`src/rtl/pixel_packer.sv`:
```
// Packs 4-bit edge-magnitude pixels eight per 32-bit word (first pixel in the LSBs) and queues the words in a small FIFO.
// Optional feature: define PIXEL_PACKER_WORDCNT_EN to add the word_count output. n_rst is synchronous and active-high.
module pixel_packer #(
  parameter int FIFO_DEPTH = 4
) (
  input  logic        clk,
  input  logic        n_rst,
  input  logic [3:0]  pixel_in,
  input  logic        pixel_valid,
  input  logic        frame_end,
  output logic [31:0] word_data,
  output logic        word_valid,
  input  logic        word_ready,
  output logic        word_last,
  output logic        overflow,
`ifdef PIXEL_PACKER_WORDCNT_EN
  output logic [15:0] word_count,
`endif
  output logic        dbg_state_o
);

  localparam int AW = (FIFO_DEPTH > 1) ? $clog2(FIFO_DEPTH) : 1;
  localparam logic [AW-1:0] PTR_ONE  = AW'(1);
  localparam logic [AW:0]   OCC_ONE  = (AW + 1)'(1);
  localparam logic [AW:0]   OCC_FULL = (AW + 1)'(FIFO_DEPTH);

  typedef enum logic {EMPTY = 1'b0, FILL = 1'b1} state_t;

  state_t      state_q, state_d;
  logic [2:0]  count_q, count_d;
  logic [31:0] acc_q, acc_d;
  logic [31:0] merged;
  logic        push, push_last;
  logic [31:0] push_word;

  logic [31:0]   mem_q [FIFO_DEPTH];
  logic          last_mem_q [FIFO_DEPTH];
  logic [AW-1:0] wr_ptr_q, rd_ptr_q;
  logic [AW:0]   occ_q;
  logic          overflow_q;
  logic          full, pop, accept;

  assign dbg_state_o = (state_q == FILL);

  // The incoming pixel lands in nibble slot count_q of the accumulator.
  always_comb begin
    state_d   = state_q;
    count_d   = count_q;
    acc_d     = acc_q;
    push      = 1'b0;
    push_last = 1'b0;
    push_word = acc_q;
    merged    = acc_q | (32'(pixel_in) << {count_q, 2'b00});
    if (pixel_valid) begin
      if (count_q == 3'd7 || frame_end) begin
        push      = 1'b1;
        push_word = merged;
        push_last = frame_end;
        state_d   = EMPTY;
        count_d   = 3'd0;
        acc_d     = 32'h0;
      end else begin
        acc_d   = merged;
        count_d = count_q + 3'd1;
        state_d = FILL;
      end
    end else if (frame_end && state_q == FILL) begin
      push      = 1'b1;
      push_last = 1'b1;
      push_word = acc_q;
      state_d   = EMPTY;
      count_d   = 3'd0;
      acc_d     = 32'h0;
    end
  end

  always_ff @(posedge clk) begin
    if (n_rst) begin
      state_q <= EMPTY;
      count_q <= 3'd0;
      acc_q   <= 32'h0;
    end else begin
      state_q <= state_d;
      count_q <= count_d;
      acc_q   <= acc_d;
    end
  end

  assign word_valid = (occ_q != '0);
  assign full       = (occ_q == OCC_FULL);
  assign pop        = word_valid && word_ready;
  // A full FIFO still takes a push when the head leaves in the same cycle.
  assign accept     = push && (!full || pop);

  always_ff @(posedge clk) begin
    if (!n_rst && accept) begin
      mem_q[wr_ptr_q]      <= push_word;
      last_mem_q[wr_ptr_q] <= push_last;
    end
  end

  always_ff @(posedge clk) begin
    if (n_rst) begin
      wr_ptr_q   <= '0;
      rd_ptr_q   <= '0;
      occ_q      <= '0;
      overflow_q <= 1'b0;
    end else begin
      if (accept) wr_ptr_q <= wr_ptr_q + PTR_ONE;
      if (pop)    rd_ptr_q <= rd_ptr_q + PTR_ONE;
      if (accept && !pop)      occ_q <= occ_q + OCC_ONE;
      else if (!accept && pop) occ_q <= occ_q - OCC_ONE;
      if (push && full && !pop) overflow_q <= 1'b1;
    end
  end

  assign word_data = word_valid ? mem_q[rd_ptr_q] : 32'h0;
  assign word_last = word_valid ? last_mem_q[rd_ptr_q] : 1'b0;
  assign overflow  = overflow_q;

`ifdef PIXEL_PACKER_WORDCNT_EN
  logic [15:0] word_count_q;

  // The frame's closing word is counted and the count restarts, so the register reads 0 afterwards.
  always_ff @(posedge clk) begin
    if (n_rst) begin
      word_count_q <= 16'h0;
    end else if (pop) begin
      word_count_q <= word_last ? 16'h0 : word_count_q + 16'h1;
    end
  end

  assign word_count = word_count_q;
`endif

endmodule

```
`config.mk`:
```
export PLATFORM = ihp-sg13g2
export DESIGN_NAME = pixel_packer
export DESIGN_NICKNAME = d
export VERILOG_FILES = /design/src/rtl/pixel_packer.sv
export SDC_FILE = /design/constraint.sdc
export NUM_CORES = 1
export LEC_CHECK = 0
export BUFFER_PORTS_ARGS = -buffer_cell sg13g2_buf_2
export CELL_PAD_IN_SITES_DETAIL_PLACEMENT = 2
export CELL_PAD_IN_SITES_GLOBAL_PLACEMENT = 2
export CORE_MARGIN = 24
export CORE_UTILIZATION = 40
export CTS_CLUSTER_DIAMETER = 100
export CTS_CLUSTER_SIZE = 5
export DETAILED_ROUTE_END_ITERATION = 10
export PLACE_DENSITY = 0.86
export SLEW_MARGIN = 20
export SYNTH_ARGS = -nofsm -noshare
export SYNTH_HDL_FRONTEND = slang
export SYNTH_SLANG_ARGS = --single-unit
```
`constraint.sdc`:
```
create_clock -name clk -period 1.3 [get_ports clk]
set_input_delay 0.26 -clock clk [delete_from_list [all_inputs] [get_ports clk]]
set_output_delay 0.26 -clock clk [all_outputs]
set_load 0.02 [all_outputs]
```
==> impl_metrics.yaml, run 1 <==
yosys:
  syn-cell-area_mm2: 0.01551
  ys.flop_type: "dfrbpq_1"
  synth.avg_cell_area_um2: 21.08
  ys_seq_elements: 178
  yosysUniqueCellTypes: 31
  yosysWarnings: 1
  netlist_instances: 736
  ys_seq_area_share_pct: 56.21
grt:
  use_metal3_pct: 12.22
  grt_remaining_overflow: 0
  grt_pass1_vias: 7331
  antenna_found_initial: 0
  grt_max_degree: 17
  grt-busiest-layer: "Metal2"
  grt_use_metal2_pct: 22.79
  grt_pass1_wl_um: 58800
  metal4_usage_pct: 0
  grtUsageTotal_pct: 8.476
drt:
  drt_iter0_drc: 586
  ant_nets: 0
  wirelength_um: 50170
  drt-wirelength-per-cell_um: 44.13
  vias: 7534
  vias_per_cell: 6.626
  drcViolationCount: 0
  dr.pass1.iters: 5
hold_path:
  hold_path.class: "primary input to flip-flop"
  hold_path.startpoint: "pixel_in[2]"
  hold_end: "acc_q[18]"
  hold_path_depth: 3
setup_path:
  rr_startpoint: "count_q[2]"
  cp-start-kind: "flip-flop"
  required_ps: 1540
  rr_endpoint: "mem_q[3][25]"
  arrival_ps: 1860
  reg2reg_depth: 12
  endpoint_kind: "flip-flop"
  worstSetupPathType: "flip-flop to flip-flop"
  rrSetupSlack_ps: -310
  worst-path-max-fanout: 5
sta:
  slew_violations: 0
  setup_viol: 198
  layout_setup_ws_ps: -312.9
  slew_headroom_pct: 87.51
  min_period_over_period_pct: 124.1
  max_freq_mhz: 620.0
  finalSetupTns_ps: -29390
  rsz0062_at_grt: "true"
  hold_violations: 0
  finalClockSkew_ps: 12.60
  finalCriticalPeriod_ps: 1613
  drv_fanout: 1
  tightest_slew_ps: 313.1
power:
  p_leak_nw: 1180
  max-vdd-ir-drop_mv: 21.72
  p_total_w: 0.01560
  power.density_mw_per_mm2: 697.0
cells_and_area:
  synthToLayoutAreaGrowth_pct: 44.27
  n_antenna_cell: 0
  final_util_pct: 58.99
  drive_gt1_share_pct: 30.96
  finalNetCount: 1134
  final_cells: 1137
outcome:
  outcome: "finished, violations left"
  violations: "max-fanout violations, negative setup slack"
place:
  gp_congestion: 0.4699
  port_buffers: 44
  pre_cts_slack_ps: -275.5
  placed_cells: 1018
  dp_hpwl_um: 25170
job:
  maxCapViolations: 0
floorplanning:
  die_area_mm2: 0.05999
  core_mm2: 0.03794
  fp.dieW_um: 244.9
  pin_count: 45
  tap-cell-count: 0
  rows: 51
  die_y_um: 244.9
  start_util_pct: 40.89
cts:
  cts_root_buf: "buf_8"
  clkLatencyLatePin_ps: 390
  cts_made_buffers: 49
  h-tree-depth: 5
  clkTransAtPathRegs_ps: 30
  cts_tree: "built"
  clock-sinks: 178
  clockBufferDepth: 3
cell families (layout without fill, tap and decap cells):
family,count (synthesis),count (layout),synth area share (%)
AOI/OAI and AO/OA,174,174,11.03
muxes,101,101,16.06
and+or+nand+nor,206,206,10.99
DFF,178,178,56.21
buffers and inverters,73,297,5.380
other,1,178,0.04678
xor gates and xnor gates,3,3,0.2807
worst max-delay path by stage:
| stage | from | to | slack, ps | cells after the start |
|---|---|---|---|---|
| floorplan | pixel_valid | mem_q[1][10] | 40 | 8 |
| global placement | pixel_valid | mem_q[2][31] | -100 | 7 |
| detailed placement | pixel_valid | mem_q[0][27] | -280 | 9 |
| CTS | flip-flop | word_data[9] | -240 | 5 |
| global route | count_q[1] | mem_q[3][25] | -400 | 12 |
| finish | count_q[2] | mem_q[3][25] | -310 | 12 |
per-layer routing:
layer   up-vias  wire length [um]  part of all wire [%]
Metal1     3384                 -                     -
Metal2     3914             29440                    59
Metal3      236             19020                    38
Metal4        0              1707                   3.4
Metal5        -                 0                     0
where the power goes:
| part | total, W | internal [W] | switching [W] |
|---|---|---|---|
| combinational | 0.00164 | 0.000860 | 0.000784 |
| clock | 0.00578 | 0.00369 | 0.00209 |
| sequential | 0.00817 | 0.00796 | 0.000213 |
| total | 0.0156 | 0.0125 | 0.00309 |
worst max-delay path, cell delays in order, from the launching register on:
cell and delay, ps:
dfrbpq_2 200, nand4_1 190, buf_2 140, buf_1 80, buf_2 90, a221oi_1 170, buf_2 130, buf_2 80
buf_8 90, buf_16 90, buf_16 70, nor2_2 30, a21oi_1 100
through the flow:
step	hold slack [ps]	instance area, um2
4_1_cts	28.01	19940
3_5_place_dp	280.9	18020
6_report	157.5	22380
3_3_place_gp	274.9	18010
5_1_grt	131.0	22380
2_1_floorplan	263.9	16800
state kept, by name, indices dropped and copies added, names as in the netlist, named ones only:
name,cells
mem_q,128
acc_q,32
last_mem_q,4
count_q,3
occ_q,3
rd_ptr_q,2
wr_ptr_q,2
dbg_state_o,1
overflow,1
cells in the mapped netlist (all sizes together) (2+ instances only):
cell,n,area share [%]
mux4,33,8.1
mux2,68,8.0
a21oi,133,7.8
o21ai,5,0.29
or3,3,0.25
nor4,3,0.21
nand3b,3,0.25
buf,59,4.9
nor3,12,0.84
nand2b,7,0.41
nand4,4,0.28
a221oi,2,0.19
inv,14,0.49
dfrbpq,178,56
nor2b,4,0.23
nor2,119,5.6
xor2,2,0.19
nand3,5,0.29
and2,39,2.3
nand2,5,0.23
a21o,33,2.7
what timing repair did:
action | CTS | global route
gates resized for setup | 30 | 259
endpoints found under the hold margin | 0 | 1
pin swaps | 8 | 21
hold buffers | 0 | 1
endpoints found under the setup margin | 110 | 181
setup buffers | 9 | 52
cloned | 0 | 0
area by class of cell:
type	instances	area [um2]
Fill cell	2023	15560
Sequential cell	178	8733
Timing Repair Buffer	220	4140
Multi-Input combinational cell	484	6559
Clock inverter	14	76.20
Clock buffer	49	1504
Inverter	14	76.20
Tie cell	178	1292
cells in the final DEF, fill, tap and decap left out, drive strengths merged:
master,Yosys,layout
nor3,12,12
or2,1,1
a221oi,2,2
nand2b,7,7
a22oi,1,1
nand3b,3,3
dfrbpq,178,178
nor2b,4,4
nand2,5,5
inv,14,28
or3,3,3
mux4,33,33
tiehi,1,178
o21ai,5,5
mux2,68,68
nor4,3,3
dlygate4sd3,0,1
xnor2,1,1
nand3,5,5
a21oi,133,133
and2,39,39
nand4,4,4
a21o,33,33
or4,1,1
buf,59,268
xor2,2,2
nor2,119,119
Power figures use the tool's default switching activity.
==> run 2, diff against run 1 <==
--- a/config.mk
+++ b/config.mk
@@ -14,6 +14,7 @@
 export CTS_CLUSTER_SIZE = 5
 export DETAILED_ROUTE_END_ITERATION = 10
 export PLACE_DENSITY = 0.86
+export SETUP_SLACK_MARGIN = 0.1
 export SLEW_MARGIN = 20
 export SYNTH_ARGS = -nofsm -noshare
 export SYNTH_HDL_FRONTEND = slang
==> run 2 against run 1 <==
  * Register-to-register slack improved by 170 ps
  * Clock power is 0.7% higher
  * Worst setup slack gained 130 ps
  * Fmax is 8.9% higher
  * Critical path type is now flip-flop to output pin
  * Clock-buffer cell count unchanged
  * First-iteration DRC count rose by 3.9%
  * Non-clock buffer count unchanged
  * The run still ends with max-fanout violations, negative setup slack unresolved
  * Largest power group unchanged
  * Hold slack got worse by 33 ps
==> impl_metrics.yaml, run 2 (same netlist as run 1, synthesis figures left out) <==
power:
  p_leak_nw: 1165
  power.density_mw_per_mm2: 694.4
  netSwitchingFraction_pct: 20.38
  clock_power_share_pct: 36.9
  p_comb_share_pct: 11.1
  p_total_w: 0.01578
  p_seq_share_pct: 52.0
  max-vdd-ir-drop_mv: 19.73
  power.internal_w: 0.01256
  p_sw_w: 0.003215
sta:
  finalSetupTns_ps: -14790
  slew_headroom_pct: 84.13
  setup_viol: 199
  hold_violations: 0
  max_freq_mhz: 675.1
  tightest_slew_ps: 397.9
  finalClockSkew_ps: 10.46
  holdWs_ps: 124.5
  drv_fanout: 1
  layout_setup_ws_ps: -181.4
  min_period_over_period_pct: 114.0
  finalCriticalPeriod_ps: 1481
  slew_violations: 0
  rsz0062_at_grt: "true"
cells_and_area:
  final_util_pct: 59.89
  mostFrequentLayoutCells: "178 x tiehi, 171 x dfrbpq_1, 87 x nor2_2"
  n_antenna_cell: 0
  fillerInstances: 2003
  finalNetCount: 1134
  synthToLayoutAreaGrowth_pct: 46.47
  reg_top3: "mem_q (128), acc_q (32), last_mem_q (4)"
  top_register: "mem_q"
  layout_commonest_cell: "tiehi"
  largest_reg_flops: 128
  drive_gt1_share_pct: 33.95
setup_path:
  rr_endpoint: "wr_ptr_q[1]"
  arrival_ps: 1220
  worstSetupPathType: "flip-flop to output pin"
  endpoint_kind: "output pin"
  rrSetupSlack_ps: -140
  cp-start-kind: "flip-flop"
  worst-path-max-fanout: 7
  crit_top_cell: "buf_16"
  required_ps: 1040
  path_cells: "buf_16, buf_16, mux4_1, and2_1, buf_2"
  rr_startpoint: "count_q[2]"
  reg2reg_depth: 11
  cpPeakStageDelay_ps: 250
  cp_slowest_cell: "mux4_1"
cts:
  clkLatencyLatePin_ps: 380
  clockBufferDepth: 3
  cts_root_buf: "buf_8"
  cts_made_buffers: 49
  clock-sinks: 178
  hold_buffers: 0
  cts_tree: "built"
  h-tree-depth: 5
  clkTransAtPathRegs_ps: 40
floorplanning:
  die_y_um: 244.9
  fp.dieW_um: 244.9
  die_area_mm2: 0.05999
  pin_count: 45
  rows: 51
  start_util_pct: 40.89
  core_mm2: 0.03794
  tap-cell-count: 0
drt:
  ant_nets: 0
  dr.pass1.iters: 5
  vias: 7661
  vias_per_cell: 6.738
  wirelength_um: 52790
  drt-wirelength-per-cell_um: 46.43
  drcViolationCount: 0
  drt_iter0_drc: 609
grt:
  grt_remaining_overflow: 0
  grtUsageTotal_pct: 9.573
  grt_pass1_vias: 7766
  grt_pass1_wl_um: 65040
  grt_max_degree: 17
  antenna_found_initial: 0
place:
  dp_hpwl_um: 24710
  port_buffers: 44
  gp_congestion: 0.4643
job:
  maxCapViolations: 0
outcome:
  outcome: "finished, violations left"
  violations: "max-fanout violations, negative setup slack"
hold_path:
  hold_path.startpoint: "frame_end"
  hold_path.class: "primary input to flip-flop"
  hold_path_depth: 2
  hold_end: "dbg_state_o"
==> run 2: timing repair <==
item	in CTS	in global routing
resized for setup	165	181
setup buffers	32	36
endpoints found under the setup margin	194	204
pin swaps	32	53
==> run 2: routing by layer <==
layer | routed length (um) | vias up | track usage [%]
Metal4 | 2324 | 4 | 0.3399
Metal2 | 30060 | 4005 | 25.79
Metal3 | 20390 | 260 | 13.49
Metal5 | 9 | - | 0
Metal1 | - | 3392 | -
==> run 2: final cells by class <==
type | count | area, um2 | area share, %
inverters | 14 | 76.20 | 0.3354
clock inverters | 14 | 76.20 | 0.3354
clock buffers | 49 | 1504 | 6.620
tie cells | 178 | 1292 | 5.686
multi-input cells | 484 | 6673 | 29.37
repair buffers | 220 | 4367 | 19.22
flip-flops and latches | 178 | 8733 | 38.43
==> run 2: worst max-delay path by stage <==
stage,startpoint,to,slack [ps]
after floorplan,pixel_valid,mem_q[1][10],70
after global placement,pixel_valid,mem_q[0][30],-70
after detailed placement,pixel_valid,mem_q[0][2],-300
after CTS,flip-flop,word_data[13],-220
after global routing,flip-flop,word_data[10],-270
final,flip-flop,word_data[18],-180
==> run 2: power by group through the flow <==
stage               Combinational (W)  Clock (W)  Sequential [W]
CTS                           0.00137    0.00559         0.00814
finish                        0.00175    0.00582         0.00821
global route                  0.00186    0.00607         0.00823
floorplan                    0.000815          0         0.00811
detailed placement            0.00114          0         0.00818
global placement              0.00110          0         0.00817
==> run 2: metrics by stage <==
step	area [um2]	setup slack [ps]	cells
floorplan	16850	73.19	913
global placement	17810	-69.17	1005
detailed placement	17810	-303.0	1006
CTS	21140	-222.4	1101
global route	22720	-273.5	1137
finish	22720	-181.4	1137
==> run 2: worst max-delay path, delay by kind of cell (launching register included) <==
family                 cells  cell delay (ps)
and+or+nand+nor            1               90
DFF                        1              200
buffers and inverters      3              280
muxes                      1              250
==> run 3, diff against run 2 <==
--- a/config.mk
+++ b/config.mk
@@ -6,10 +6,10 @@
 export NUM_CORES = 1
 export LEC_CHECK = 0
 export BUFFER_PORTS_ARGS = -buffer_cell sg13g2_buf_2
-export CELL_PAD_IN_SITES_DETAIL_PLACEMENT = 2
-export CELL_PAD_IN_SITES_GLOBAL_PLACEMENT = 2
+export CELL_PAD_IN_SITES_DETAIL_PLACEMENT = 0
+export CELL_PAD_IN_SITES_GLOBAL_PLACEMENT = 1
 export CORE_MARGIN = 24
-export CORE_UTILIZATION = 40
+export CORE_UTILIZATION = 46
 export CTS_CLUSTER_DIAMETER = 100
 export CTS_CLUSTER_SIZE = 5
 export DETAILED_ROUTE_END_ITERATION = 10
==> run 3 against run 2 <==
  * The flow still finishes with violations (max-fanout violations, negative setup slack)
  * Global-route usage down 2.1 points
  * Clock-buffer cell count unchanged
  * Clock skew down 0.89 ps
  * Cell area grew 1.2%
  * Clock power fell by 5.2%
  * First-iteration DRC count is 42% lower
  * Critical path depth is the same
  * Worst setup slack better by 7.8 ps
  * Combinational power decreased by 5%
==> impl_metrics.yaml, run 3 (same netlist as run 1, synthesis figures left out) <==
sta:
  layout_setup_ws_ps: -173.6
  rsz0062_at_grt: "true"
  tightest_slew_ps: 322.3
  hold_violations: 0
  min_period_over_period_pct: 113.4
  finalSetupTns_ps: -7719
  max_freq_mhz: 678.6
  finalCriticalPeriod_ps: 1474
  slew_headroom_pct: 87.15
  finalClockSkew_ps: 9.575
  slew_violations: 0
  holdWs_ps: 135.8
  setup_viol: 134
  drv_fanout: 1
floorplanning:
  core_mm2: 0.03258
  tap-cell-count: 0
  fp.dieW_um: 231.6
  start_util_pct: 47.62
  rows: 47
  die_area_mm2: 0.05366
  die_y_um: 231.6
  pin_count: 45
place:
  port_buffers: 44
  gp_congestion: 0.4850
  placed_cells: 1008
  dp_hpwl_um: 20890
cts:
  clkLatencyLatePin_ps: 380
  clockBufferDepth: 3
  cts_made_buffers: 49
  clkTransAtPathRegs_ps: 30
  clock-sinks: 178
  h-tree-depth: 5
  cts_tree: "built"
  cts_root_buf: "buf_8"
power:
  power.internal_w: 0.01263
  p_leak_nw: 864.3
  p_comb_share_pct: 10.8
  p_seq_share_pct: 53.2
  p_sw_w: 0.002697
  clock_power_share_pct: 36.0
  power.density_mw_per_mm2: 666.5
  netSwitchingFraction_pct: 17.59
  max-vdd-ir-drop_mv: 7.618
setup_path:
  cp_slowest_cell: "dfrbpq_2"
  worst-path-max-fanout: 6
  cpPeakStageDelay_ps: 230
  endpoint_kind: "output pin"
  cp-start-kind: "flip-flop"
  crit_top_cell: "buf_8"
  required_ps: 1040
  path_cells: "buf_16, buf_8, mux4_1, and2_1, buf_8"
  arrival_ps: 1210
  worstSetupPathType: "flip-flop to output pin"
drt:
  vias_per_cell: 5.835
  dr.pass1.iters: 4
  drt_iter0_drc: 351
  drt-wirelength-per-cell_um: 29.12
  wirelength_um: 32910
  drcViolationCount: 0
  vias: 6593
  ant_nets: 0
hold_path:
  hold_path.class: "primary input to flip-flop"
cells_and_area:
  n_antenna_cell: 0
  top_register: "mem_q"
  reg_top3: "mem_q (128), acc_q (32), last_mem_q (4)"
  final_util_pct: 70.61
  largest_reg_flops: 128
  multi_input_area_mm2: 0.006588
  seq_area_mm2: 0.008733
  drive_gt1_share_pct: 32.21
  final_cells: 1130
  layout_commonest_cell: "tiehi"
  finalNetCount: 1127
  mostFrequentLayoutCells: "178 x tiehi, 171 x dfrbpq_1, 92 x buf_8"
  fillerInstances: 1266
  synthToLayoutAreaGrowth_pct: 48.27
grt:
  grt_pass1_vias: 6650
  antenna_found_initial: 0
  grt_remaining_overflow: 0
  grt_max_degree: 17
  grt_pass1_wl_um: 46480
  grtUsageTotal_pct: 7.463
outcome:
  outcome: "finished, violations left"
  violations: "max-fanout violations, negative setup slack"
job:
  maxCapViolations: 0
==> run 3: final timing paths <==
check                           cells past startpoint       endpoint  slack (ps)      start
worst max-delay path                                5  word_data[16]        -170  flip-flop
worst min register to register                      1      acc_q[29]         290  acc_q[29]
worst min-delay path                                3    dbg_state_o         140  frame_end
worst max register to register                     13    wr_ptr_q[1]        -100   occ_q[2]
==> run 3: through the flow <==
| stage | setup slack [ps] | cell area [um2] | power [W] |
|---|---|---|---|
| after global routing | -264.9 | 23000 | 0.01576 |
| final | -173.6 | 23000 | 0.01533 |
| after detailed placement | -91.46 | 17930 | 0.009292 |
| after CTS | -231.1 | 21600 | 0.01508 |
| after floorplan | 73.19 | 16850 | 0.008928 |
| after global placement | -42.84 | 17930 | 0.009264 |
==> run 3: power by group through the flow <==
stage	registers (W)	logic, W	clock network (W)
detailed placement	0.00817	0.00112	0
global placement	0.00816	0.00111	0
global route	0.00818	0.00177	0.00580
finish	0.00815	0.00166	0.00552
floorplan	0.00811	0.000815	0
CTS	0.00813	0.00143	0.00551
==> run 3: worst max-delay path, delay by kind of cell, from the launching register on <==
kind	cells	cell delay, ps
buffers and inverters	3	280
flip-flops	1	230
multiplexers	1	220
AND/OR/NAND/NOR	1	100
==> run 3: layer usage <==
layer,wire length (um),track usage [%],up-vias
Metal2,17840,18.21,3079
Metal1,-,-,3374
Metal5,57,0,-
Metal4,1117,0.08844,2
Metal3,13890,12.18,138
==> run 3: area by class of cell <==
cell class | count | share of cell area, %
sequential | 178 | 37.97
tie | 178 | 5.616
clock inverter | 14 | 0.3313
multi-input combinational | 484 | 28.64
timing repair buffer | 213 | 20.57
inverter | 14 | 0.3313
clock buffer | 49 | 6.539
==> run 3: repair_timing <==
action                                  in CTS  in global routing
gates resized for setup                    177                158
setup buffers                               38                 21
endpoints found under the setup margin     159                203
hold buffers                                 0                  0
pin swaps                                   41                 57
endpoints found under the hold margin        0                  0
